**config.mk**
```make
export PLATFORM = ihp-sg13g2
export DESIGN_NAME = turn_timer
export DESIGN_NICKNAME = d
export VERILOG_FILES = /design/src/rtl/turn_timer.sv
export SDC_FILE = /design/constraint.sdc
export NUM_CORES = 1
export LEC_CHECK = 0
export BUFFER_PORTS_ARGS = -buffer_cell sg13g2_buf_2
export CORE_UTILIZATION = 54
export DETAILED_ROUTE_END_ITERATION = 6
export PLACE_DENSITY = 0.78
export SYNTH_ARGS = -nofsm -noshare
export SYNTH_HDL_FRONTEND = slang
export SYNTH_SLANG_ARGS = --single-unit
export TNS_END_PERCENT = 30
```
**constraint.sdc**
```tcl
create_clock -name clk -period 1.5 [get_ports clk]
set_input_delay 0.3 -clock clk [delete_from_list [all_inputs] [get_ports clk]]
set_output_delay 0.3 -clock clk [all_outputs]
set_load 0.01 [all_outputs]
```
**src/rtl/turn_timer.sv**
```systemverilog
// rtl/turn_timer.sv - per-turn countdown timer driving connect4_fsm times_up
module turn_timer #(
    parameter int         CLK_FREQ          = 50_000_000,
    parameter int         TURN_SECS         = 10,
    parameter logic [2:0] PLAYER_TURN_STATE = 3'd1
) (
    input  logic       clk,
    input  logic       reset,
    input  logic [2:0] state,
    input  logic       player_turn,
    input  logic       win_flag,
    output logic       times_up,
    output logic [6:0] secs_left,
    output logic       warn,
    output logic [1:0] timer_state,
    output logic [6:0] seg_tens,
    output logic [6:0] seg_ones
);

    localparam int PW = (CLK_FREQ > 1) ? $clog2(CLK_FREQ) : 1;
    localparam logic [PW-1:0] PRESC_MAX = PW'(CLK_FREQ - 1);
    localparam logic [6:0]    RELOAD    = 7'(TURN_SECS);

    typedef enum logic [1:0] {
        IDLE    = 2'd0,
        RUNNING = 2'd1,
        EXPIRED = 2'd2,
        HALTED  = 2'd3
    } tstate_t;

    tstate_t       cur, nxt;
    logic [PW-1:0] presc, presc_nxt;
    logic [6:0]    secs_nxt;
    logic          pulse_nxt;
    logic          prev_turn;
    logic          turn_change;
    logic          in_turn;
    logic          tick;
    logic [3:0]    tens_digit, ones_digit;

    assign turn_change = (player_turn != prev_turn);
    assign in_turn     = (state == PLAYER_TURN_STATE);
    assign tick        = (cur == RUNNING) && (presc == PRESC_MAX);

    always_ff @(posedge clk or posedge reset) begin
        if (reset) begin
            cur <= IDLE;
        end else begin
            cur <= nxt;
        end
    end

    // Rule order in RUNNING matters: win beats turn change beats leaving the
    // player-turn state beats the tick, so a final tick never pulses when
    // anything else happens on the same edge.
    always_comb begin
        nxt       = cur;
        secs_nxt  = secs_left;
        presc_nxt = presc;
        pulse_nxt = 1'b0;
        case (cur)
            IDLE: begin
                secs_nxt  = RELOAD;
                presc_nxt = '0;
                if (win_flag) begin
                    nxt = HALTED;
                end else if (in_turn) begin
                    nxt = RUNNING;
                end
            end
            RUNNING: begin
                if (win_flag) begin
                    nxt = HALTED;
                end else if (turn_change) begin
                    secs_nxt  = RELOAD;
                    presc_nxt = '0;
                end else if (!in_turn) begin
                    nxt       = IDLE;
                    secs_nxt  = RELOAD;
                    presc_nxt = '0;
                end else if (tick) begin
                    presc_nxt = '0;
                    if (secs_left == 7'd1) begin
                        secs_nxt  = 7'd0;
                        pulse_nxt = 1'b1;
                        nxt       = EXPIRED;
                    end else begin
                        secs_nxt = secs_left - 7'd1;
                    end
                end else begin
                    presc_nxt = presc + PW'(1);
                end
            end
            EXPIRED: begin
                secs_nxt = 7'd0;
                if (win_flag) begin
                    nxt = HALTED;
                end else if (turn_change || !in_turn) begin
                    nxt       = IDLE;
                    secs_nxt  = RELOAD;
                    presc_nxt = '0;
                end
            end
            HALTED: begin
                nxt = HALTED;
            end
            default: begin
                nxt = IDLE;
            end
        endcase
    end

    always_ff @(posedge clk or posedge reset) begin
        if (reset) begin
            secs_left <= RELOAD;
            presc     <= '0;
            times_up  <= 1'b0;
            prev_turn <= 1'b0;
        end else begin
            secs_left <= secs_nxt;
            presc     <= presc_nxt;
            times_up  <= pulse_nxt;
            prev_turn <= player_turn;
        end
    end

    function automatic logic [6:0] seg_decode(input logic [3:0] d);
        case (d)
            4'd0:    seg_decode = 7'b1000000;
            4'd1:    seg_decode = 7'b1111001;
            4'd2:    seg_decode = 7'b0100100;
            4'd3:    seg_decode = 7'b0110000;
            4'd4:    seg_decode = 7'b0011001;
            4'd5:    seg_decode = 7'b0010010;
            4'd6:    seg_decode = 7'b0000010;
            4'd7:    seg_decode = 7'b1111000;
            4'd8:    seg_decode = 7'b0000000;
            4'd9:    seg_decode = 7'b0010000;
            default: seg_decode = 7'b1111111;
        endcase
    endfunction

    always_comb begin
        timer_state = cur;
        warn        = (cur == RUNNING) && (secs_left >= 7'd1) && (secs_left <= 7'd3);
        tens_digit  = 4'(secs_left / 7'd10);
        ones_digit  = 4'(secs_left % 7'd10);
        seg_tens    = seg_decode(tens_digit);
        seg_ones    = seg_decode(ones_digit);
    end

endmodule

```
==> metrics.md, run 1 <==
| Metric | Value |
|---|---|
| Leak | 219.2 nW |
| Hold WC Path Type | in -> reg |
| Number of cell rows | 25 |
| Net Sw Power | around 0.00041 W |
| Hold path startpoint | player_turn |
| Seq cells post-synth | 37 |
| Crit share post-route | 1.170 |
| GRT Overall Usage | 0.08574 |
| Layout overhead on the synthesized area | 20.62% |
| CP arrival | about 1.5 ns |
| Setup violations, final | 8 |
| Syn avg cell area | 13.35 um2 |
| Startpoint Class | register |
| Clk pwr share | 0.213 |
| Crit-path max FO | 6 |
| Final WS setup | -0.2551 ns |
| Req. time, crit path | 1.20 ns |
| First-pass GRT wire length | roughly 17 mm |
| Status | finished with violations |
| RR Startpoint | presc[8] |
| Avg WL per Cell | 22.87 um |
| CTS clk-pin slew, worst paths | ~0.04 ns |
| Wire length on Metal2 | 5.714 mm |
| Largest net degree at the start of global routing | 9 |
| RePlAce Congestion | 0.4982 |
| Inserted Clock Buffers | 9 |
| Final hold viol count | 0 |
| Logic pwr share | 0.147 |
| Antenna violations before repair | 0 |
| Reg-to-reg critical path endpoint | presc[20] |
| Top FF cell, synth | dfrbpq_1 |
| Clock Skew | 0.008385 ns |
| Failing checks | setup timing |
| Gate Count Post-Synth | 373 |
| # Taps | 0 |
| Via count | 3,105 |
| Sequential share of power | 0.640 |
| Final wirelength | between 10 and 15 mm |
| # fillers | between 400 and 500 |
| Top Layer Used | Metal5 |
| Setup TNS | -1.444 ns |
| Placed Instances | about 440 |
| DR pass1 iterations | 4 |
| Htree depth | 3 |
| GR Overflow Total | 0 |
| DRC | 0 |
| 1st-iter DRT viols | 321 |
| Clock Latency Late Sink | 0.23 ns |
| Vias in the first global route | 2,866 |
| Drt via density | 6.649 |
| Max IR drop VDD | about 0.0029 V |
| Hold depth | 1 |
| Fmax | 569.8 MHz |
| CTS tree | built |
| MaxCap Viol Count | 0 |
| Boundary Pins | 32 |
| Pins over their fanout limit | 0 |
| Hold EP | prev_turn |
| Core area | about 9000 um2 |
| Routed Antenna Nets | 0 |
| Worst-margin pin slew | 0.3003 ns |
| Nets | 473 |
| Switching Fraction | 0.1941 |
| Synth Net Count | 380 |
| Yosys Warn Count | 1 |
| Routed wl Metal4 | 728 um |
| RSZ-0062 raised after global routing | true |
| Diode count | 0 |
| R2R depth | 7 |
| Slew Limit Fails | 0 |
| CTS Sinks | 37 |
| Unique cell type count in the Yosys netlist | 31 |
| Fraction of layout cells with a size suffix above 1 | 0.2120 |
| Die Ht | ~130 um |
| Die Wd | 131.0 um |
| Internal power | between 0.0015 and 0.002 W |
| Initial Utilization | 0.5518 |
| CP endpoint kind | primary output |
| Worst reg2reg setup slack | 0.10 ns |
| Port-buffer cells | 31 |
| Dpl hpwl | ~8 mm |
| Clk buf depth | 2 |
| Crit Path Class | reg -> out |
| Power per cell area | 353.1 nW/um2 |
| Period minus WS final | roughly 1.8 ns |
| Mapped Area | 4981 um2 |
| CTS Root Cell | buf_4 |
| Metal3 wire length | between 4 and 5 mm |
| Final cell count without fillers | approximately 470 |
| Register area share after synthesis | 0.3639 |
| Slew margin rel. | 0.8802 |
| Die ar. | around 17,000 um2 |
-- worst max-delay path by stage --
stage,slack [ns],end,start
after floorplan,-0.04,seg_ones[3],secs_left[4]
after global placement,0.009,seg_ones[6],secs_left[4]
after detailed placement,-0.08,seg_ones[6],secs_left[4]
after CTS,-0.21,seg_ones[6],secs_left[3]
after global routing,-0.38,seg_ones[3],secs_left[3]
final,-0.26,seg_ones[3],secs_left[4]
-- timing repair --
item | in CTS | in global routing
gates resized for setup | 27 | 25
endpoints found under the setup margin | 16 | 35
hold buffers | 0 | 0
pin swaps | 5 | 15
setup buffers | 8 | 3
-- placed cells by master (no fill, tap or decap), types with 4 or more instances in the layout --
cell type	synthesis	final
nand3_1	16	16
nand2b_1	11	11
dfrbpq_1	37	30
nor2b_2	1	5
nor3_1	22	21
a21o_1	15	15
nand2_1	24	17
nand4_1	10	10
nor4_2	2	4
xor2_1	4	4
mux2_1	5	5
nor2_1	29	26
buf_2	3	47
buf_1	20	49
buf_4	1	15
nor4_1	8	6
inv_1	16	16
nand2_2	0	7
nor2b_1	9	5
buf_8	0	4
a22oi_1	5	5
and2_1	13	12
or2_1	8	8
xnor2_1	5	5
a21oi_1	31	31
and4_1	4	4
dfrbpq_2	0	7
o21ai_1	59	59
-- Yosys cell counts (3+ instances only) --
cell type / count / area, um2
nor2b_1: 9 / 81.65
mux2_1: 5 / 90.72
a21oi_1: 31 / 281.2
xnor2_1: 5 / 72.58
xor2_1: 4 / 58.06
a21o_1: 15 / 190.5
nor4_1: 8 / 87.09
nor2_1: 29 / 210.5
buf_2: 3 / 27.22
a221oi_1: 3 / 43.55
or2_1: 8 / 72.58
o21ai_1: 59 / 535.2
and4_1: 4 / 58.06
nand3_1: 16 / 145.2
a22oi_1: 5 / 54.24
nor3_1: 22 / 199.6
dfrbpq_1: 37 / 1813
buf_1: 20 / 145.2
or3_1: 3 / 38.10
inv_1: 16 / 87.09
and3_1: 4 / 50.80
nand2b_1: 11 / 99.79
nand4_1: 10 / 108.9
nand2_1: 24 / 174.2
and2_1: 13 / 117.9
-- layer usage --
metal	global-route usage	up-vias
Metal5	0	-
Metal4	0.003031	2
Metal2	0.2455	1407
Metal3	0.1130	149
Metal1	-	1547
-- state kept, by name, indices dropped and copies added, names as in the netlist --
register     cells
presc           26
times_up         1
timer_state      2
secs_left        7
prev_turn        1
-- metrics by stage --
stage          cell area [um2]  power (W)  utilization  hold WS (ns)  worst slack, ns
6_report                  6007   0.002121       0.6655        0.1751          -0.2551
5_1_grt                   6007   0.002206       0.6655        0.1423          -0.3784
4_1_cts                   5890   0.002111       0.6525        0.1624          -0.2119
3_5_place_dp              5607   0.001643       0.6211        0.2884         -0.08265
3_3_place_gp              5607   0.001636       0.6211        0.2853         0.008578
2_1_floorplan             4999   0.001529            -        0.2699         -0.03599
-- layout make-up --
cell class,instances,area (um2),area share
Multi-Input combinational cell,296,2976,0.4953
Sequential cell,37,1825,0.3038
Timing Repair Buffer,106,963.4,0.1604
Clock buffer,9,130.6,0.02175
Inverter,16,96.16,0.01601
Clock inverter,3,16.33,0.002718
-- power groups by stage --
stage / logic, W / clock network, W / registers [W]
floorplan: 0.000162 / 0 / 0.00137
global placement: 0.000269 / 0 / 0.00137
detailed placement: 0.000275 / 0 / 0.00137
CTS: 0.000291 / 0.000465 / 0.00135
global route: 0.000340 / 0.000509 / 0.00136
finish: 0.000312 / 0.000452 / 0.00136
-- critical path, stage by stage (launching register included) --
cell and delay, ns:
dfrbpq_2 0.21, buf_8 0.08, xor2_1 0.12, mux2_1 0.13
nor3_2 0.04, nor4_2 0.18, buf_1 0.12, xor2_1 0.13
a21o_1 0.12, buf_2 0.08
-- logic make-up after synthesis --
family          count (synthesis)  share of synthesized area
mux                             5                    0.01822
buf+inv                        40                    0.05501
xor+xnor                        9                    0.02623
compound gates                113                     0.2218
flops                          37                     0.3639
simple gates                  169                     0.3148
Power figures use the tool's default switching activity.
==> run 2, diff against run 1 <==
--- a/config.mk
+++ b/config.mk
@@ -5,9 +5,9 @@
 export SDC_FILE = /design/constraint.sdc
 export NUM_CORES = 1
 export LEC_CHECK = 0
-export BUFFER_PORTS_ARGS = -buffer_cell sg13g2_buf_2
-export CORE_UTILIZATION = 54
+export CORE_UTILIZATION = 58
 export DETAILED_ROUTE_END_ITERATION = 6
+export DONT_BUFFER_PORTS = 1
 export PLACE_DENSITY = 0.78
 export SYNTH_ARGS = -nofsm -noshare
 export SYNTH_HDL_FRONTEND = slang
==> run 2 against run 1 <==
Against the previous run: the flow still finishes with violations (setup timing); clock skew decreased by 0.0025 ns; routed wire length increased by 1.2%; first-iteration DRC count decreased by 16%; clock-buffer cell count unchanged; sequential power about the same; power decreased by 1.5%; non-clock buffer count decreased by 23; combinational power decreased by 12%; critical endpoint unchanged; via count decreased by 0.84%; design area decreased by 3.2%; critical path depth decreased by 1.
==> metrics.md, run 2 (synthesis results as in run 1) <==
| Metric | Value |
|---|---|
| Fraction of layout cells with a size suffix above 1 | 0.1802 (-0.03181) |
| RSZ-0062 raised after global routing | true |
| Commonest non-fill, non-tap cells in the layout | 59 x o21ai_1, 54 x buf_1, 31 x dfrbpq_1 |
| GRT Overall Usage | 0.09094 (+0.005206) |
| Cts hold-fix bufs | 0 (unchanged) |
| Nets | 450 (-4.9%) |
| Power per cell area | 359.4 nW/um2 (+1.8%) |
| Req. time, crit path | 1.20 ns (about the same) |
| Pins over their fanout limit | 0 (unchanged) |
| CTS tree | built |
| CP top delay family | compound AO/OA/AOI/OAI gates |
| CP peak stage delay | 0.19 ns (-0.02 ns) |
| Crit Path Class | reg -> out |
| Largest net degree at the start of global routing | 9 (unchanged) |
| Dpl hpwl | 7.999 mm (+3.0%) |
| Via count | 3,079 (-0.84%) |
| Clock Latency Late Sink | 0.23 ns (about the same) |
| Boundary Pins | 32 (unchanged) |
| RePlAce Congestion | 0.4392 (-12%) |
| Slew Limit Fails | 0 (unchanged) |
| Routed Antenna Nets | 0 (unchanged) |
| MaxCap Viol Count | 0 (unchanged) |
| DRC | 0 (unchanged) |
| Antenna violations before repair | 0 (unchanged) |
| Diode count | 0 (unchanged) |
| Die ar. | 16,300 um2 (-5.1%) |
| Metal3 wire length | 4.154 mm (-1.4%) |
| Most common cell after layout, fill and taps aside | o21ai_1 |
| Period minus WS final | 1.684 ns (-0.07094 ns) |
| Max IR drop VDD | 0.004354 V (+51%) |
| Core area | 8361 um2 (-7.4%) |
| Crit-path max FO | 8 (+2) |
| Fmax | 593.8 MHz (+4.2%) |
| First-pass GRT wire length | 17.11 mm (-0.21%) |
| CTS Root Cell | buf_4 |
| Layout overhead on the synthesized area | 16.72% |
| Power Total | 0.002089 W (-1.5%) |
| Wire length on Metal2 | 5.983 mm (+4.7%) |
| Startpoint Class | register |
| CTS Sinks | 37 (unchanged) |
| CP endpoint kind | primary output |
| Slowest library cell on the worst path | dfrbpq_2 |
| Slew margin rel. | 0.8795 (about the same) |
| Die Ht | 127.7 um (-2.6%) |
| 1st-iter DRT viols | 271 (-16%) |
| # fillers | 413 (-10%) |
| # Taps | 0 (unchanged) |
| Leak | 189.0 nW (-14%) |
| Biggest register | presc |
| Htree depth | 3 (unchanged) |
| Number of cell rows | 24 (-4.0%) |
| Reg area | 1823 um2 (about the same) |
| Multi-input combinational cell area | 3048 um2 (+2.4%) |
| Failing checks | setup timing |
| Avg WL per Cell | 24.33 um (+6.4%) |
| Vias in the first global route | 2,806 (-2.1%) |
| Clk buf depth | 2 (unchanged) |
| Final wirelength | 10.80 mm (+1.2%) |
| Port-buffer cells | 0 (-100%) |
| CP arrival | 1.38 ns (-0.08 ns) |
| Final hold viol count | 0 (unchanged) |
| Setup violations, final | 7 (-1) |
| DR pass1 iterations | 4 (unchanged) |
| Routed wl Metal4 | 665 um (-8.7%) |
| Max FFs per register | 26 (unchanged) |
| Hold WC Path Type | in -> reg |
| CTS clk-pin slew, worst paths | 0.04 ns (about the same) |
| Status | finished with violations |
| Worst-margin pin slew | 0.3021 ns (+0.001826 ns) |
| Placed Instances | 412 (-7.2%) |
| Initial Utilization | 0.5957 (+0.04394) |
| GR Overflow Total | 0 (unchanged) |
| Final cell count without fillers | 444 (-4.9%) |
| Clock Skew | 0.005900 ns (-0.002485 ns) |
| Buf/Inv on CP | 2 (-1) |
| Die Wd | 127.7 um (-2.6%) |
| CP cell instances | nor2b_2 -> buf_2 -> and2_1 -> a221oi_1 -> o21ai_1 -> buf_8 -> xor2_1 -> a21o_1 |
| Crit share post-route | 1.123 (-0.04729) |
| Drt via density | 6.935 (+4.3%) |
| Final WS setup | -0.1842 ns (+0.07094 ns) |
| Inserted Clock Buffers | 9 (unchanged) |
==> run 2: power breakdown <==
group,total (W),internal (W),switching [W]
logic,0.000273,0.000112,0.000161
clock network,0.000460,0.000226,0.000235
registers,0.00136,0.00134,0.0000106
==> run 2: per-layer routing <==
layer / track usage / vias up / part of all wire
Metal1: - / 1500 / -
Metal2: 0.2591 / 1446 / 0.55
Metal3: 0.1191 / 133 / 0.38
Metal4: 0.003534 / 0 / 0.062
Metal5: 0 / - / 0
==> run 2: layout make-up <==
class                   count  area share
multi-input cells         296      0.5243
clock inverters             3    0.002809
inverters                  16     0.01529
repair buffers             83      0.1214
clock buffers               9     0.02247
flip-flops and latches     37      0.3137
==> run 2: repair_timing <==
action	in CTS	in global routing
setup endpoints to repair	17	44
pin swaps	12	12
setup buffers	9	11
gates resized for setup	24	33
==> run 2: worst paths after layout <==
kind / slack, ns / start / cells after the start / end
worst max register to register: 0.04 / presc[13] / 8 / presc[22]
min in group asynchronous: 0.30 / reset / 1 / secs_left[5]
worst min register to register: 0.30 / presc[5] / 1 / presc[5]
max in group asynchronous: 0.83 / reset / 3 / presc[14]
worst min-delay path: 0.1 / player_turn / 0 / prev_turn
worst max-delay path: -0.18 / secs_left[3] / 8 / seg_ones[3]
==> run 2: through the flow <==
step                      setup slack (ns)   TNS, ns  cell area [um2]    util  hold slack (ns)
final                              -0.1842    -1.027             5813  0.6953          0.09723
after global routing               -0.2991    -2.095             5813  0.6953          0.07297
after CTS                          -0.1575   -0.7839             5587  0.6682          0.09166
after detailed placement         -0.009976  -0.01917             5298  0.6337           0.2880
after global placement             0.02432         0             5298  0.6337           0.2847
after floorplan                   -0.03599  -0.03599             4999       -           0.2699
==> run 3, diff against run 2 <==
--- a/config.mk
+++ b/config.mk
@@ -8,7 +8,7 @@
 export CORE_UTILIZATION = 58
 export DETAILED_ROUTE_END_ITERATION = 6
 export DONT_BUFFER_PORTS = 1
-export PLACE_DENSITY = 0.78
+export PLACE_DENSITY_LB_ADDON = 0.25
 export SYNTH_ARGS = -nofsm -noshare
 export SYNTH_HDL_FRONTEND = slang
 export SYNTH_SLANG_ARGS = --single-unit
==> run 3 against run 2 <==
Against the previous run: the run still ends with setup timing unresolved; power fell by 1.6%; register-to-register slack improved by 0.03 ns; clock skew about the same; die area is the same; first-iteration DRC count fell by 28%.
==> metrics.md, run 3 (synthesis results as in run 1) <==
| Metric | Value |
|---|---|
| Status | finished with violations |
| Failing checks | setup timing |
| Worst reg2reg setup slack | 0.07 ns (+0.03 ns) |
| Crit-path max FO | 7 (-1) |
| Nets | 443 (-1.6%) |
| Clock Skew | 0.005679 ns (-0.0002217 ns) |
| CP cell instances | nor2b_2 -> buf_1 -> nand4_1 -> o21ai_1 -> nor4_2 -> buf_1 -> xnor2_1 -> nor3_1 -> buf_2 |
| Final WS setup | -0.1970 ns (-0.01282 ns) |
| DRC | 0 (unchanged) |
| Vias in the first global route | 2,705 (-3.6%) |
| Commonest non-fill, non-tap cells in the layout | 59 x o21ai_1, 54 x buf_1, 31 x dfrbpq_1 |
| Pins over their fanout limit | 0 (unchanged) |
| Fraction of layout cells with a size suffix above 1 | 0.1487 (-0.03144) |
| Die ar. | 16,300 um2 (unchanged) |
| Clk buf depth | 2 (unchanged) |
| Internal power | 0.001674 W (-0.54%) |
| MaxCap Viol Count | 0 (unchanged) |
| Max FFs per register | 26 (unchanged) |
| Routed Antenna Nets | 0 (unchanged) |
| Largest net degree at the start of global routing | 9 (unchanged) |
| Die Ht | 127.7 um (unchanged) |
| Drt via density | 6.561 (-5.4%) |
| Number of cell rows | 24 (unchanged) |
| Req. time, crit path | 1.20 ns (about the same) |
| Net Sw Power | 0.0003819 W (-5.9%) |
| RSZ-0062 raised after global routing | true |
| Period minus WS final | 1.697 ns (+0.01282 ns) |
| Dpl hpwl | 7.559 mm (-5.5%) |
| Clock Latency Late Sink | 0.22 ns (about the same) |
| Inserted Clock Buffers | 9 (unchanged) |
| 1st-iter DRT viols | 195 (-28%) |
| Htree depth | 3 (unchanged) |
| Switching Fraction | 0.1858 (-0.008595) |
| CP arrival | 1.40 ns (+0.02 ns) |
| Final hold viol count | 0 (unchanged) |
| Diode count | 0 (unchanged) |
| Crit-path most repeated cell | buf_1 |
| CP endpoint kind | primary output |
| Max IR drop VDD | 0.003850 V (-12%) |
| Hold WC Path Type | in -> reg |
| Port-buffer cells | 0 (unchanged) |
| Worst-margin pin slew | 0.2929 ns (-0.009238 ns) |
| Sequential share of power | 0.660 (+0.011) |
| Utilization after layout | 0.6806 (-0.01476) |
| GR Overflow Total | 0 (unchanged) |
| Fmax | 589.3 MHz (-0.76%) |
| # fillers | 419 (+1.5%) |
| DR pass1 iterations | 4 (unchanged) |
| Pre-CTS WS | -0.05816 ns (-0.04818 ns) |
| Layout overhead on the synthesized area | 14.24% |
| Multi-input combinational cell area | 2987 um2 (-2.0%) |
| Cts hold-fix bufs | 0 (unchanged) |
| Avg WL per Cell | 23.30 um (-4.2%) |
| Die Wd | 127.7 um (unchanged) |
| Crit share post-route | 1.131 (+0.008549) |
| Slowest library cell on the worst path | dfrbpq_2 |
| Logic pwr share | 0.126 (-0.005) |
| CTS tree | built |
| RePlAce Congestion | 0.4920 (+12%) |
| Most common cell after layout, fill and taps aside | o21ai_1 |
| Core area | 8361 um2 (unchanged) |
| Slew margin rel. | 0.8832 (+0.003684) |
| Reg area | 1823 um2 (unchanged) |
| Power per cell area | 361.3 nW/um2 (+0.54%) |
| Via count | 2,867 (-6.9%) |
| CTS clk-pin slew, worst paths | 0.04 ns (about the same) |
| GRT Overall Usage | 0.08737 (-0.003571) |
| CP peak stage delay | 0.23 ns (+0.04 ns) |
| Final wirelength | 10.18 mm (-5.7%) |
| Crit Path Class | reg -> out |
| First-pass GRT wire length | 16.17 mm (-5.5%) |
| Slew Limit Fails | 0 (unchanged) |
| Biggest register | presc |
| Final hold slack | 0.1063 ns (+0.009076 ns) |
| Hold depth | 0 (unchanged) |
| Antenna violations before repair | 0 (unchanged) |
| R2R depth | 7 (-1) |
| Clk pwr share | 0.213 (-0.007) |
| # Taps | 0 (unchanged) |
| Initial Utilization | 0.5957 (unchanged) |
| Leak | 195.1 nW (+3.2%) |
| CTS Sinks | 37 (unchanged) |
| Startpoint Class | register |
| Setup violations, final | 7 (unchanged) |
| CTS Root Cell | buf_4 |
| Boundary Pins | 32 (unchanged) |
-- run 3: cell count changes in the layout (fill, tap and decap cells not counted), moves of 2 or more --
| cell | before | now |
|---|---|---|
| a21oi_1 | 24 | 28 |
| a21oi_2 | 7 | 3 |
| buf_2 | 23 | 18 |
| buf_4 | 13 | 10 |
| inv_1 | 18 | 16 |
| inv_2 | 1 | 3 |
| nand2_1 | 19 | 21 |
| nand2_2 | 5 | 3 |
| nor2_1 | 21 | 24 |
| nor2_2 | 8 | 5 |
| nor4_1 | 4 | 6 |
| nor4_2 | 6 | 4 |
-- run 3: per-stage QoR --
step / TNS (ns) / power, W / std cells / instance area [um2]
after floorplan: -0.03599 / 0.001529 / 373 / 4999
after global routing: -2.126 / 0.002132 / 437 / 5690
after global placement: 0 / 0.001592 / 413 / 5291
after CTS: -0.6899 / 0.002058 / 432 / 5579
after detailed placement: -0.08385 / 0.001598 / 413 / 5291
final: -1.064 / 0.002056 / 437 / 5690
-- run 3: cell type report --
type | instances | share of cell area
Clock buffer | 9 | 0.02296
Clock inverter | 3 | 0.002870
Inverter | 16 | 0.01626
Multi-Input combinational cell | 296 | 0.5249
Sequential cell | 37 | 0.3205
Timing Repair Buffer | 76 | 0.1126
-- run 3: power by group through the flow --
stage | Combinational [W] | Clock, W | Sequential (W)
global placement | 0.000224 | 0 | 0.00137
CTS | 0.000251 | 0.000450 | 0.00136
detailed placement | 0.000229 | 0 | 0.00137
global route | 0.000283 | 0.000492 | 0.00136
finish | 0.000260 | 0.000439 | 0.00136
floorplan | 0.000162 | 0 | 0.00137
-- run 3: what timing repair did --
| item | 4_1_cts | 5_1_grt |
|---|---|---|
| setup endpoints to repair | 13 | 33 |
| setup buffers | 7 | 5 |
| pin swaps | 12 | 8 |
| gates resized for setup | 27 | 18 |
| gates cloned | 0 | 0 |
-- run 3: worst max-delay path, delay by kind of cell, from the launching register on --
kind / cells / cell delay [ns]
xor gates and xnor gates: 1 / 0.09
and+or+nand+nor: 4 / 0.47
DFF: 1 / 0.23
buffers and inverters: 3 / 0.30
AOI/OAI and AO/OA: 1 / 0.08
-- run 3: metal layers --
| layer | GRT usage | routed length (um) | up-vias |
|---|---|---|---|
| Metal3 | 0.1291 | 4303 | 80 |
| Metal2 | 0.2317 | 5379 | 1301 |
| Metal5 | 0 | 40 | - |
| Metal4 | 0.001178 | 458 | 5 |
| Metal1 | - | - | 1481 |
-- run 3: worst paths after layout --
path / startpoint / to
setup / recovery: secs_left[4] / seg_ones[0]
hold / removal: player_turn / prev_turn
setup reg to reg: presc[8] / presc[20]
hold reg to reg: presc[5] / presc[5]
max in group asynchronous: reset / times_up
min in group asynchronous: reset / presc[1]
